### src/rtl/mem_arbiter_if.sv
// mem_arbiter_if: requester and RAM-side signals of the memory arbiter.
// slave = arbiter view, master = requester/RAM environment view.
interface mem_arbiter_if;
   logic        iren;
   logic [31:0] iaddr;
   logic        dren;
   logic        dwen;
   logic [31:0] daddr;
   logic [31:0] dstore;
   logic        ihit;
   logic        dhit;
   logic [31:0] iload;
   logic [31:0] dload;
   logic        ram_ren;
   logic        ram_wen;
   logic [31:0] ram_addr;
   logic [31:0] ram_store;
   logic [31:0] ram_load;
   logic        ram_ready;

   modport slave (
      input  iren, iaddr, dren, dwen,
      input  daddr, dstore,
      input  ram_load, ram_ready,
      output ihit, dhit, iload, dload,
      output ram_ren, ram_wen,
      output ram_addr, ram_store
   );

   modport master (
      output iren, iaddr, dren, dwen,
      output daddr, dstore,
      output ram_load, ram_ready,
      input  ihit, dhit, iload, dload,
      input  ram_ren, ram_wen,
      input  ram_addr, ram_store
   );
endinterface

### src/rtl/mem_arbiter.sv
// mem_arbiter: shares one RAM port between fetch and load/store.
// Optional watchdog timeout enabled by defining MEM_TIMEOUT_EN.
module mem_arbiter #(
   parameter bit DPRIO     = 1'b1,
   parameter int TO_CYCLES = 255
) (
   input  logic         CLK,
   input  logic         nRST,
   mem_arbiter_if.slave bus,
   output logic         busy,
   output logic         err
);

   typedef enum logic [1:0] {
      IDLE,
      IACC,
      DACC
   } state_t;

   state_t      state;
   state_t      state_nxt;
   logic        last_d;
   logic        last_nxt;
   logic [31:0] iload_q;
   logic [31:0] dload_q;
   logic        dreq;
   logic        tmo;

   assign dreq = bus.dren | bus.dwen;
   assign busy = (state != IDLE);

`ifdef MEM_TIMEOUT_EN
   localparam logic [7:0] TO_LIM = 8'(TO_CYCLES);

   logic [7:0] wcnt;
   logic [7:0] wcnt_inc;
   logic       hold;
   logic       err_q;

   assign wcnt_inc = (wcnt == 8'hFF) ? wcnt : wcnt + 8'd1;
   assign tmo  = ~bus.ram_ready & (wcnt_inc >= TO_LIM);
   assign hold = (state == IACC) ? bus.iren : dreq;
   assign err  = err_q;

   // Wait counter: zero while idle, saturating count of stalled cycles
   always_ff @(posedge CLK or negedge nRST) begin
      if (!nRST) begin
         wcnt <= 8'd0;
      end else if (state == IDLE) begin
         wcnt <= 8'd0;
      end else if (!bus.ram_ready) begin
         wcnt <= wcnt_inc;
      end
   end

   // Sticky error once an access outlives the watchdog limit
   always_ff @(posedge CLK or negedge nRST) begin
      if (!nRST) begin
         err_q <= 1'b0;
      end else if (busy && hold && tmo) begin
         err_q <= 1'b1;
      end
   end
`else
   assign tmo = 1'b0;
   assign err = 1'b0;
`endif

   // State and last-grant registers
   always_ff @(posedge CLK or negedge nRST) begin
      if (!nRST) begin
         state  <= IDLE;
         last_d <= 1'b0;
      end else begin
         state  <= state_nxt;
         last_d <= last_nxt;
      end
   end

   // Arbitration, RAM drive and hit generation
   always_comb begin
      state_nxt     = state;
      last_nxt      = last_d;
      bus.ram_ren   = 1'b0;
      bus.ram_wen   = 1'b0;
      bus.ram_addr  = 32'd0;
      bus.ram_store = 32'd0;
      bus.ihit      = 1'b0;
      bus.dhit      = 1'b0;
      unique case (state)
         IDLE: begin
            if (dreq && (DPRIO || !bus.iren || !last_d)) begin
               state_nxt = DACC;
            end else if (bus.iren) begin
               state_nxt = IACC;
            end
         end
         IACC: begin
            bus.ram_ren  = 1'b1;
            bus.ram_addr = bus.iaddr;
            if (!bus.iren) begin
               state_nxt = IDLE;
            end else if (bus.ram_ready) begin
               bus.ihit  = 1'b1;
               last_nxt  = 1'b0;
               state_nxt = IDLE;
            end else if (tmo) begin
               state_nxt = IDLE;
            end
         end
         DACC: begin
            bus.ram_addr = bus.daddr;
            if (bus.dwen) begin
               bus.ram_wen   = 1'b1;
               bus.ram_store = bus.dstore;
            end else begin
               bus.ram_ren = 1'b1;
            end
            if (!dreq) begin
               state_nxt = IDLE;
            end else if (bus.ram_ready) begin
               bus.dhit  = 1'b1;
               last_nxt  = 1'b1;
               state_nxt = IDLE;
            end else if (tmo) begin
               state_nxt = IDLE;
            end
         end
         default: begin
            state_nxt = IDLE;
         end
      endcase
   end

   // Capture returned words; stores leave dload untouched
   always_ff @(posedge CLK or negedge nRST) begin
      if (!nRST) begin
         iload_q <= 32'd0;
         dload_q <= 32'd0;
      end else begin
         if (bus.ihit) begin
            iload_q <= bus.ram_load;
         end
         if (bus.dhit && !bus.dwen) begin
            dload_q <= bus.ram_load;
         end
      end
   end

   assign bus.iload = bus.ihit ? bus.ram_load : iload_q;
   assign bus.dload = (bus.dhit && !bus.dwen) ? bus.ram_load : dload_q;

endmodule

### src/flat_wrapper.sv
// flat-port wrapper written by rule: the top's interface ports become plain ports
module mem_arbiter_flat 
#(
   parameter bit DPRIO     = 1'b1,
   parameter int TO_CYCLES = 255
)
  (CLK, nRST, busy, err, bus_iren, bus_iaddr, bus_dren, bus_dwen, bus_daddr, bus_dstore, bus_ram_load, bus_ram_ready, bus_ihit, bus_dhit, bus_iload, bus_dload, bus_ram_ren, bus_ram_wen, bus_ram_addr, bus_ram_store);
  mem_arbiter_if bus_i ();
  input  logic CLK;
  input  logic nRST;
  output logic busy;
  output logic err;
  input wire logic [$bits(bus_i.iren)-1:0] bus_iren;
  input wire logic [$bits(bus_i.iaddr)-1:0] bus_iaddr;
  input wire logic [$bits(bus_i.dren)-1:0] bus_dren;
  input wire logic [$bits(bus_i.dwen)-1:0] bus_dwen;
  input wire logic [$bits(bus_i.daddr)-1:0] bus_daddr;
  input wire logic [$bits(bus_i.dstore)-1:0] bus_dstore;
  input wire logic [$bits(bus_i.ram_load)-1:0] bus_ram_load;
  input wire logic [$bits(bus_i.ram_ready)-1:0] bus_ram_ready;
  output wire logic [$bits(bus_i.ihit)-1:0] bus_ihit;
  output wire logic [$bits(bus_i.dhit)-1:0] bus_dhit;
  output wire logic [$bits(bus_i.iload)-1:0] bus_iload;
  output wire logic [$bits(bus_i.dload)-1:0] bus_dload;
  output wire logic [$bits(bus_i.ram_ren)-1:0] bus_ram_ren;
  output wire logic [$bits(bus_i.ram_wen)-1:0] bus_ram_wen;
  output wire logic [$bits(bus_i.ram_addr)-1:0] bus_ram_addr;
  output wire logic [$bits(bus_i.ram_store)-1:0] bus_ram_store;
  assign bus_i.iren = bus_iren;
  assign bus_i.iaddr = bus_iaddr;
  assign bus_i.dren = bus_dren;
  assign bus_i.dwen = bus_dwen;
  assign bus_i.daddr = bus_daddr;
  assign bus_i.dstore = bus_dstore;
  assign bus_i.ram_load = bus_ram_load;
  assign bus_i.ram_ready = bus_ram_ready;
  assign bus_ihit = bus_i.ihit;
  assign bus_dhit = bus_i.dhit;
  assign bus_iload = bus_i.iload;
  assign bus_dload = bus_i.dload;
  assign bus_ram_ren = bus_i.ram_ren;
  assign bus_ram_wen = bus_i.ram_wen;
  assign bus_ram_addr = bus_i.ram_addr;
  assign bus_ram_store = bus_i.ram_store;
  mem_arbiter #(.DPRIO(DPRIO), .TO_CYCLES(TO_CYCLES)) u_core (.CLK(CLK), .nRST(nRST), .bus(bus_i), .busy(busy), .err(err));
endmodule
### config.mk
export PLATFORM = asap7
export DESIGN_NAME = mem_arbiter_flat
export DESIGN_NICKNAME = d
export VERILOG_FILES = /design/src/rtl/mem_arbiter_if.sv /design/src/rtl/mem_arbiter.sv /design/src/flat_wrapper.sv
export SDC_FILE = /design/constraint.sdc
export NUM_CORES = 1
export LEC_CHECK = 0
export BUFFER_PORTS_ARGS = -buffer_cell BUFx4_ASAP7_75t_R
export CELL_PAD_IN_SITES_DETAIL_PLACEMENT = 0
export CELL_PAD_IN_SITES_GLOBAL_PLACEMENT = 1
export CORE_MARGIN = 2
export CORE_UTILIZATION = 32
export CORNER = BC
export DETAILED_ROUTE_END_ITERATION = 12
export PLACE_DENSITY_LB_ADDON = 0.1
export SLEW_MARGIN = 0
export SYNTH_ARGS = -nofsm -noshare
export SYNTH_HDL_FRONTEND = slang
export SYNTH_SLANG_ARGS = --single-unit
### constraint.sdc
# times in ps, capacitances in fF
create_clock -name CLK -period 225 [get_ports CLK]
set_input_delay 45 -clock CLK [delete_from_list [all_inputs] [get_ports CLK]]
set_output_delay 45 -clock CLK [all_outputs]
set_load 3 [all_outputs]
Word-level counts from Yosys, hierarchy flattened
Cells that the tools add are included.

operators by class
  eq/ne operators = 3
  mux-type cells = 20
  bitwise operators = 1
  reductions and logical operators = 4

operators by type and width
  kind                                                                      count
  32-bit two-way mux                                                        4
  32-bit one-hot mux with 2 select lines                                    1
  2-bit two-way mux                                                         5
  1-bit two-way mux                                                         8
  2-bit one-hot mux with 3 select lines                                     1
  3-bit by 2-bit inequality test with 1-bit output (second input constant)  1
  2-bit by 1-bit == test with 1-bit output (second input constant)          1
  2-bit == test (second input constant)                                     1
  2-bit zero test                                                           1
  1-bit one-hot mux with 2 select lines                                     1
  2-bit nonzero test                                                        1
  1-bit logical AND                                                         1
  1-bit zero test                                                           1
  1-bit bitwise OR                                                          1

storage, ports and cells
  register bits after elaboration = 66
  output and inout bits = 134

Longest topological paths before layout
Gate-level depths: netlist of run 1.

  depth in word-level cells = 5
  mapped depth = 7
  mapped depth without buffers = 4

Worst setup path after synthesis of run 1
OpenSTA, ideal clock, no wires.

  kind = register -> output
  start point = register u_core.state[1]
  end point = output bus_iload[10]
  arrival = 164.9 ps
  required time = 180.0 ps
  path slack = 15.1 ps
  cell stages (with the launch flop) = 7
  cells stage by stage = DFFASRHQNx1 > INVx1 > OR4x1 > BUFx3 > BUFx6f > NAND2x1 > OA21x2

on the way
  longest elaborated chain between the ends = 3

RTL lines
  item                                      RTL line            source
  start, declared                           mem_arbiter.sv:20   state_t state;
  start signal, assigned                    mem_arbiter.sv:75   state <= state_nxt;
  2-bit by 1-bit == test with 1-bit output  mem_arbiter.sv:90   unique case (state)
  1-bit two-way mux                         mem_arbiter.sv:90
  32-bit two-way mux                        n/a
  end, declared                             flat_wrapper.sv:23  output wire logic [$bits(bus_i.iload)-1:0] bus_iload;

No other way between the ends.

Worst setup path in the final report of run 1
  start point = register u_core.state[0]
  end point = output bus_iload[6]

Same word-level chain as after synthesis.

==> metrics.cfg, run 1 <==
[clocking]
ctsHoldBuffers=0
clk_pin_slew_ps=19
cts_buffers=9
clock_latency_ps=46
cts.sinks=66
h-tree-depth=3
clock_path_buffers=2
cts-root-buf=BUFx4
cts_tree=done

[flow_run]
max_cap_viol_count=0

[grt]
grt_pass1_vias=4432
grt_max_degree=67
grt_pass1_wl_mm=2.77
grt_remaining_overflow=0
grt_use_total_pct=8.52

[logic_synthesis]
postSynthAreaPerCell_sq_um=0.160
yosys_warnings=1
yosysSeqAreaShare_pct=51.5
yosys.area.top_type=DFFASRHQNx1
synth.area.top_cells=DFFASRHQNx1 51%, OA21x2 13%, NAND2x1 12%
synthTopCellsByCount=66 x DFFASRHQNx1, 65 x NAND2x1, 64 x OA21x2
synth_cells=304
yosys.area.top_type_share_pct=51.5
synth_area_sq_um=48.6
synth_flop_cell=DFFASRHQNx1
async_flop_share_pct=100
synth_seq_cells=66
synth_most_common_cell=DFFASRHQNx1
synth_cell_type_count=20

[sta]
finClkSkew_ps=2.68
rsz0062_at_grt=yes
drv_slew=0
fin_crit_sh_pct=125
worst_slew_pin_slew_ps=145
hold_violations=0
fin_crit_ps=281
setup_violations=132
max-slew-margin-rel_pct=54.7
fmax_mhz=3550
setup_ws_ps=-56.5

[finish]
multi_input_area_sq_um=24.5
fin_nets=815
antennaDiodeCount=0
drive_above_1_share_pct=73.5
area_growth_pct=98.2
fillerInstances=772
final-instance-count-excl-fill=776
fin_util_pct=64.7
seq_area_sq_um=25.0

[worst_setup_path]
crit_chain=BUFx3 -> OR4x2 -> BUFx12f -> NAND2x1 -> OA21x2 -> BUFx4
path_buf_inv=3
end_kind=output pin
crit_type=register to output pin
crit_path_start=u_core.state[0]
max_stage_delay_ps=51
r2r-start=u_core.state[0]
cp_top_family=buffers and inverters
crit_required_ps=180
cp.arrival_ps=236
crit_slowest_cell=DFFASRHQNx1
critPathMaxFanout=24
critPathLaunchType=register

[power_and_ir_drop]
power.density_nw_per_um2=20000
p_leak_uw=0.0717
ir_drop_mv=4.04

[floorplan]
core_area_sq_um=149
boundaryPins=268
row_count=45
fp.dieH_um=16.3
dieArea_sq_um=267
die_w_um=16.3
start_util_pct=32.6

[route]
m3_wirelength_um=862
wl_m2_um=655
num_vias=4660
drt-initial-drc-count=78
via_per_inst=6.01
dr.pass1.iters=3
drcViolationCount=0
dr_wl_m4_um=290
routed_wl_mm=1.98
route.antenna.remaining_nets=0
wire_per_inst_um=2.56

[place]
gp_congestion=0.576
dpl.hpwl_mm=1.50
dp_cells=721
port_buffers=266

[outcome]
violations=negative setup slack
outcome=complete, but fails checks

[hold_path]
hp-class=input port to async pin

[through the flow]
stage	total power [uW]	TNS [ps]	setup slack [ps]	area, sq um	hold slack [ps]
4_1_cts	1840	-6263	-56.8	89.6	14.8
6_report	1930	-5752	-56.5	96.4	10.1
5_1_grt	1980	-6750	-64.3	96.4	13.2
2_1_floorplan	1030	0	15.1	51.5	28.1
3_3_place_gp	1420	-435	-14.5	81.0	45.4
3_5_place_dp	1430	-426	-14.7	81.0	45.5
[area by class of cell]
type	count	area share, %
multi-input combinational	204	25.4
clock inverter	7	0.877
inverter	7	0.348
sequential	66	26.0
clock buffer	9	0.953
timing repair buffer	326	40.7
tie	67	3.04
tap	90	2.72
[cell families (layout without fill, tap and decap cells)]
logic type,Yosys count,in the layout,share of synthesized area [%]
AND/OR/NAND/NOR,104,104,18.8
AO/OA/AOI/OAI,100,100,23.1
flip-flops,66,66,51.5
buffers and inverters,32,349,6.42
other,2,67,0.180
[state kept, by name, summed over array words and instances, names as in the netlist]
name            cells
u_core.iload_q     32
u_core.state        2
u_core.dload_q     32
[final timing paths]
| path | endpoint | slack (ps) | depth (start not counted) |
|---|---|---|---|
| min in group CLK | u_core.iload_q[16] | 17 | 2 |
| worst max-delay path | bus_iload[6] | -56 | 6 |
| worst min register to register | u_core.iload_q[10] | 46 | 2 |
| worst max register to register | u_core.dload_q[9] | 11 | 9 |
| worst min-delay path | u_core.iload_q[18] | 10 | 1 |
| max in group asynchronous | u_core.iload_q[8] | 173 | 1 |
[layout by cell type (no fill, tap or decap), types with 6 or more instances in the layout]
| master | count |
|---|---|
| BUFx12f | 8 |
| AND2x4 | 32 |
| BUFx4f | 12 |
| BUFx4 | 183 |
| BUFx3 | 33 |
| BUFx6f | 96 |
| NAND2x2 | 26 |
| AO22x2 | 32 |
| DFFASRHQNx1 | 66 |
| OA21x2 | 64 |
| TIEHIx1 | 66 |
| NAND2x1 | 39 |
| INVx1 | 6 |
[per-layer routing]
metal | vias up | global-route usage [%]
M2 | 2425 | 16.4
M4 | 154 | 6.27
M3 | 368 | 15.4
M5 | 2 | 4.14
M6 | 0 | 0
M7 | - | 0
M1 | 1711 | -
[timing repair]
| item | 4_1_cts | 5_1_grt |
|---|---|---|
| pin swaps | 3 | 53 |
| resized for setup | 120 | 192 |
| endpoints found under the setup margin | 132 | 133 |
| setup buffers | 14 | 14 |
| cloned | 13 | 2 |
| hold endpoints to repair | 0 | 0 |
[report_power, final]
group,internal (uW),total [uW],switching (uW)
Sequential,557,621,63.6
Combinational,611,1000,391
Clock,117,302,185
Power figures use the tool's default switching activity.
==> inputs of run 2 (changes only) <==
--- a/config.mk
+++ b/config.mk
@@ -5,7 +5,7 @@
 export SDC_FILE = /design/constraint.sdc
 export NUM_CORES = 1
 export LEC_CHECK = 0
-export BUFFER_PORTS_ARGS = -buffer_cell BUFx4_ASAP7_75t_R
+export BUFFER_PORTS_ARGS = -buffer_cell BUFx2_ASAP7_75t_R
 export CELL_PAD_IN_SITES_DETAIL_PLACEMENT = 0
 export CELL_PAD_IN_SITES_GLOBAL_PLACEMENT = 1
 export CORE_MARGIN = 2
==> metrics.cfg, run 2 (same netlist as run 1, synthesis figures left out) <==
[outcome]
outcome=complete, but fails checks
violations=negative setup slack

[worst_setup_path]
crit_type=register to output pin
critPathLaunchType=register
critPathMaxFanout=6  ; -75%
max_stage_delay_ps=54  ; +3 ps
crit_required_ps=180  ; about the same
end_kind=output pin
cp.arrival_ps=227  ; -9 ps
crit_slowest_cell=DFFASRHQNx1
path_buf_inv=4  ; +1
cp_top_family=buffers and inverters
crit_path_frequent_cell=BUFx6f
rrSetupSlack_ps=32  ; +21 ps
crit_chain=INVx3 -> OR5x2 -> BUFx6f -> BUFx4f -> NAND2x1 -> OA21x2 -> BUFx6f

[route]
wl_m2_um=667  ; +1.8%
num_vias=4639  ; -0.45%
drcViolationCount=0  ; unchanged
dr_wl_m4_um=289  ; -0.34%
dr.pass1.iters=4  ; +1
routed_wl_mm=1.96  ; -1.3%
via_per_inst=6.05  ; +0.72%
wire_per_inst_um=2.55  ; -0.10%
m3_wirelength_um=830  ; -3.7%
drt-initial-drc-count=73  ; -6.4%
route.antenna.remaining_nets=0  ; unchanged

[finish]
antennaDiodeCount=0  ; unchanged
seq_area_sq_um=25.0  ; unchanged
fin_nets=808  ; -0.86%
largestRegisters=u_core.dload_q x32, u_core.iload_q x32, u_core.state x2
most-common-layout-cells=154 x BUFx2, 120 x BUFx6f, 66 x DFFASRHQNx1, 66 x TIEHIx1, 64 x OA21x2
area_growth_pct=85.9
multi_input_area_sq_um=24.0  ; -2.1%
drive_above_1_share_pct=70.8  ; -2.7 points
fillerInstances=759  ; -1.7%
final_common_cell=BUFx2

[power_and_ir_drop]
ir_drop_mv=4.53  ; +12%
p_leak_uw=0.0645  ; -10%
power.density_nw_per_um2=20400  ; +1.9%
total_power_uw=1840  ; -4.4%

[floorplan]
row_count=45  ; unchanged
start_util_pct=32.6  ; unchanged
boundaryPins=268  ; unchanged
core_area_sq_um=149  ; unchanged
die_w_um=16.3  ; unchanged
dieArea_sq_um=267  ; unchanged
fp.dieH_um=16.3  ; unchanged

[sta]
setup_violations=132  ; unchanged
setup_tns_ps=-4087  ; +1665 ps
fmax_mhz=3680  ; +3.5%
rsz0062_at_grt=yes
worst_slew_pin_slew_ps=65.6  ; -79.3 ps
fin_crit_ps=272  ; -9.42 ps
fin_crit_sh_pct=121  ; -4.2 points
finClkSkew_ps=2.45  ; -0.229 ps
max-slew-margin-rel_pct=79.5  ; +25 points
hold_ws_ps=3.13  ; -6.94 ps
drv_slew=0  ; unchanged
setup_ws_ps=-47.0  ; +9.42 ps
hold_violations=0  ; unchanged

[clocking]
clock_latency_ps=45  ; about the same
cts_buffers=9  ; unchanged
cts.sinks=66  ; unchanged
h-tree-depth=3  ; unchanged
ctsHoldBuffers=0  ; unchanged
clock_path_buffers=2  ; unchanged
cts_tree=done
clk_pin_slew_ps=16  ; -4 ps
cts-root-buf=BUFx4

[place]
port_buffers=266  ; unchanged
gp_congestion=0.565  ; -1.9%
dpl.hpwl_mm=1.47  ; -1.8%
pre_cts_ws_ps=-12.8  ; +1.84 ps

[grt]
grt_max_degree=34  ; -49%
grt_pass1_vias=4394  ; -0.86%
grt_remaining_overflow=0  ; unchanged
grt_use_total_pct=7.96  ; -0.57 points
grt_pass1_wl_mm=2.64  ; -4.8%

[hold_path]
hp-class=input port to async pin

[flow_run]
max_cap_viol_count=0  ; unchanged

-- run 2: path summary, 6_finish.rpt --
path                               startpoint                  to  depth (start not counted)
max in group asynchronous                nRST   u_core.dload_q[3]                          2
setup reg to reg              u_core.state[0]   u_core.dload_q[8]                          7
setup / recovery              u_core.state[0]       bus_dload[22]                          7
hold reg to reg            u_core.iload_q[31]  u_core.iload_q[31]                          2
min in group CLK              bus_ram_load[6]   u_core.dload_q[6]                          2
hold / removal                           nRST  u_core.iload_q[18]                          1
-- run 2: layout make-up --
cell class | count | share of cell area [%]
Tap cell | 90 | 2.90
Clock inverter | 2 | 0.161
Multi-Input combinational cell | 206 | 26.5
Timing Repair Buffer | 317 | 37.6
Tie cell | 67 | 3.24
Inverter | 7 | 0.403
Clock buffer | 12 | 1.55
Sequential cell | 66 | 27.7
-- run 2: where the power goes --
part	switching (uW)	total (uW)	internal, uW
Clock	152	307	155
Sequential	53.5	611	558
Combinational	386	922	536
-- run 2: metrics by stage --
step           std cells  util, %  instance area [sq um]
6_report             767     60.7                   90.4
5_1_grt              767     60.7                   90.4
4_1_cts              750     54.2                   80.8
3_5_place_dp         722     49.1                   73.1
3_3_place_gp         722     49.1                   73.1
2_1_floorplan        369        -                   51.5
-- run 2: what timing repair did --
action,4_1_cts,5_1_grt
pin swaps,12,52
endpoints found under the hold margin,0,0
gates cloned,8,9
setup buffers,6,11
endpoints found under the setup margin,132,132
gates resized for setup,139,210
-- run 2: metal layers --
metal	share of wire (%)	GRT usage (%)
M2	34	14.7
M7	0	0
M3	42	14.7
M4	15	5.77
M6	0	0
M5	8.8	4.31
==> inputs of run 3 (changes only) <==
==> constraint.sdc (replaced) <==
# times in ps, capacitances in fF
create_clock -name CLK -period 270 [get_ports CLK]
set_input_delay 54 -clock CLK [delete_from_list [all_inputs] [get_ports CLK]]
set_output_delay 54 -clock CLK [all_outputs]
set_load 3 [all_outputs]
==> metrics.cfg, run 3 (same netlist as run 1, synthesis figures left out) <==
[finish]
final_common_cell=BUFx2
drive_above_1_share_pct=68.2  ; -2.6 points
fin_util_pct=56.3  ; -4.5 points
largestRegisters=u_core.dload_q x32, u_core.iload_q x32, u_core.state x2
area_growth_pct=72.3
final-instance-count-excl-fill=756  ; -1.4%
antennaDiodeCount=0  ; unchanged
multi_input_area_sq_um=22.2  ; -7.4%
fillerInstances=819  ; +7.9%
seq_area_sq_um=25.0  ; unchanged
most-common-layout-cells=209 x BUFx2, 66 x DFFASRHQNx1, 66 x TIEHIx1, 64 x OA21x2, 54 x BUFx6f
fin_nets=795  ; -1.6%

[route]
num_vias=4472  ; -3.6%
drt-initial-drc-count=27  ; -63%
wire_per_inst_um=2.40  ; -6.1%
via_per_inst=5.92  ; -2.2%
dr.pass1.iters=3  ; -1
routed_wl_mm=1.81  ; -7.5%
drcViolationCount=0  ; unchanged
route.antenna.remaining_nets=0  ; unchanged

[sta]
max-slew-margin-rel_pct=63.7  ; -16 points
worst_slew_pin_slew_ps=116  ; +50.6 ps
fin_crit_sh_pct=106
drv_slew=0  ; unchanged
hold_violations=0  ; unchanged
fmax_mhz=3500
setup_violations=64  ; -52%
fin_crit_ps=286
setup_ws_ps=-15.5  ; +31.5 ps
rsz0062_at_grt=yes
finClkSkew_ps=2.39  ; -0.0648 ps

[worst_setup_path]
rr_worst_depth=8  ; +1
cp.arrival_ps=232  ; +4 ps
r2r-end=u_core.iload_q[9]
critPathMaxFanout=9  ; +3
end_kind=output pin
crit_required_ps=216  ; +36 ps
setup.worst_path.end=bus_iload[18]
crit_path_start=u_core.state[0]
rrSetupSlack_ps=66  ; +34 ps
crit_type=register to output pin
critPathLaunchType=register
r2r-start=u_core.state[0]

[outcome]
violations=negative setup slack
outcome=complete, but fails checks

[floorplan]
dieArea_sq_um=267  ; unchanged
core_area_sq_um=149  ; unchanged
row_count=45  ; unchanged
die_w_um=16.3  ; unchanged
fp.dieH_um=16.3  ; unchanged
boundaryPins=268  ; unchanged
start_util_pct=32.6  ; unchanged

[grt]
grt_pass1_wl_mm=2.52  ; -4.3%
grt_use_total_pct=7.66  ; -0.30 points
grt_remaining_overflow=0  ; unchanged
grt_pass1_vias=4127  ; -6.1%
grt_max_degree=38  ; +12%

[hold_path]
hp-class=input port to async pin

[clocking]
clk_pin_slew_ps=18  ; +2 ps
cts_tree=done
clock_path_buffers=2  ; unchanged
cts_buffers=9  ; unchanged
cts.sinks=66  ; unchanged
cts-root-buf=BUFx4
clock_latency_ps=46  ; about the same
h-tree-depth=3  ; unchanged
ctsHoldBuffers=0  ; unchanged

[power_and_ir_drop]
p_leak_uw=0.0569  ; -12%
power.density_nw_per_um2=18100  ; -11%
ir_drop_mv=4.51  ; -0.45%

[place]
dp_cells=708  ; -1.9%
port_buffers=266  ; unchanged
gp_congestion=0.567  ; +0.34%
pre_cts_ws_ps=17.9  ; +30.7 ps
dpl.hpwl_mm=1.42  ; -3.4%

[flow_run]
max_cap_viol_count=0  ; unchanged

-- run 3: worst min-delay path by stage --
stage | to | startpoint | cells after the start
6_report | u_core.iload_q[18] | nRST | 1
5_1_grt | u_core.iload_q[18] | nRST | 1
4_1_cts | u_core.state[1] | bus_ram_ready | 2
3_5_place_dp | u_core.dload_q[22] | u_core.dload_q[22] | 2
3_3_place_gp | u_core.iload_q[7] | u_core.iload_q[7] | 2
2_1_floorplan | u_core.dload_q[0] | nRST | 0
-- run 3: cell type report --
type	count	share of cell area (%)
multi-input cells	204	26.5
repair buffers	306	34.2
flip-flops and latches	66	29.9
tie cells	67	3.50
well taps	90	3.13
clock buffers	12	1.86
inverters	7	0.452
clock inverters	4	0.452
-- run 3: worst max-delay path, stage by stage, from the launching register on --
cell         delay [ps]
DFFASRHQNx1          50
BUFx3                19
OR4x2                36
BUFx6f               18
BUFx12f              15
NAND2x2               9
OA21x2               19
BUFx6f               13
-- run 3: stage by stage --
stage / setup TNS (ps) / hold WS, ps / power [uW] / instance area (sq um)
after global routing: -1302 / 17.4 / 1560 / 83.8
after global placement: 0 / 45.4 / 1060 / 71.7
after floorplan: 0 / 37.1 / 857 / 51.5
final: -798 / 14.4 / 1520 / 83.8
after CTS: -894 / 18.6 / 1440 / 78.2
after detailed placement: 0 / 45.4 / 1070 / 71.7
-- run 3: routing by layer --
layer  wire length, um  GRT usage (%)
M2                 609           14.7
M3                 735           13.4
M4                 284           5.68
M5                 184           4.32
M6                   0              0
M7                   0              0
-- run 3: repair_timing --
item                                   CTS  global route
pin swaps                                2             2
endpoints found under the hold margin    0             0
gates cloned                             4             6
setup endpoints to repair               68           131
resized for setup                       91            86
setup buffers                           11            12
-- run 3: report_power, final --
| group | leakage [uW] | internal (uW) | switching, uW |
|---|---|---|---|
| sequential | 0.00825 | 464 | 50.5 |
| clock | 0.00159 | 156 | 147 |
| combinational | 0.0471 | 398 | 301 |
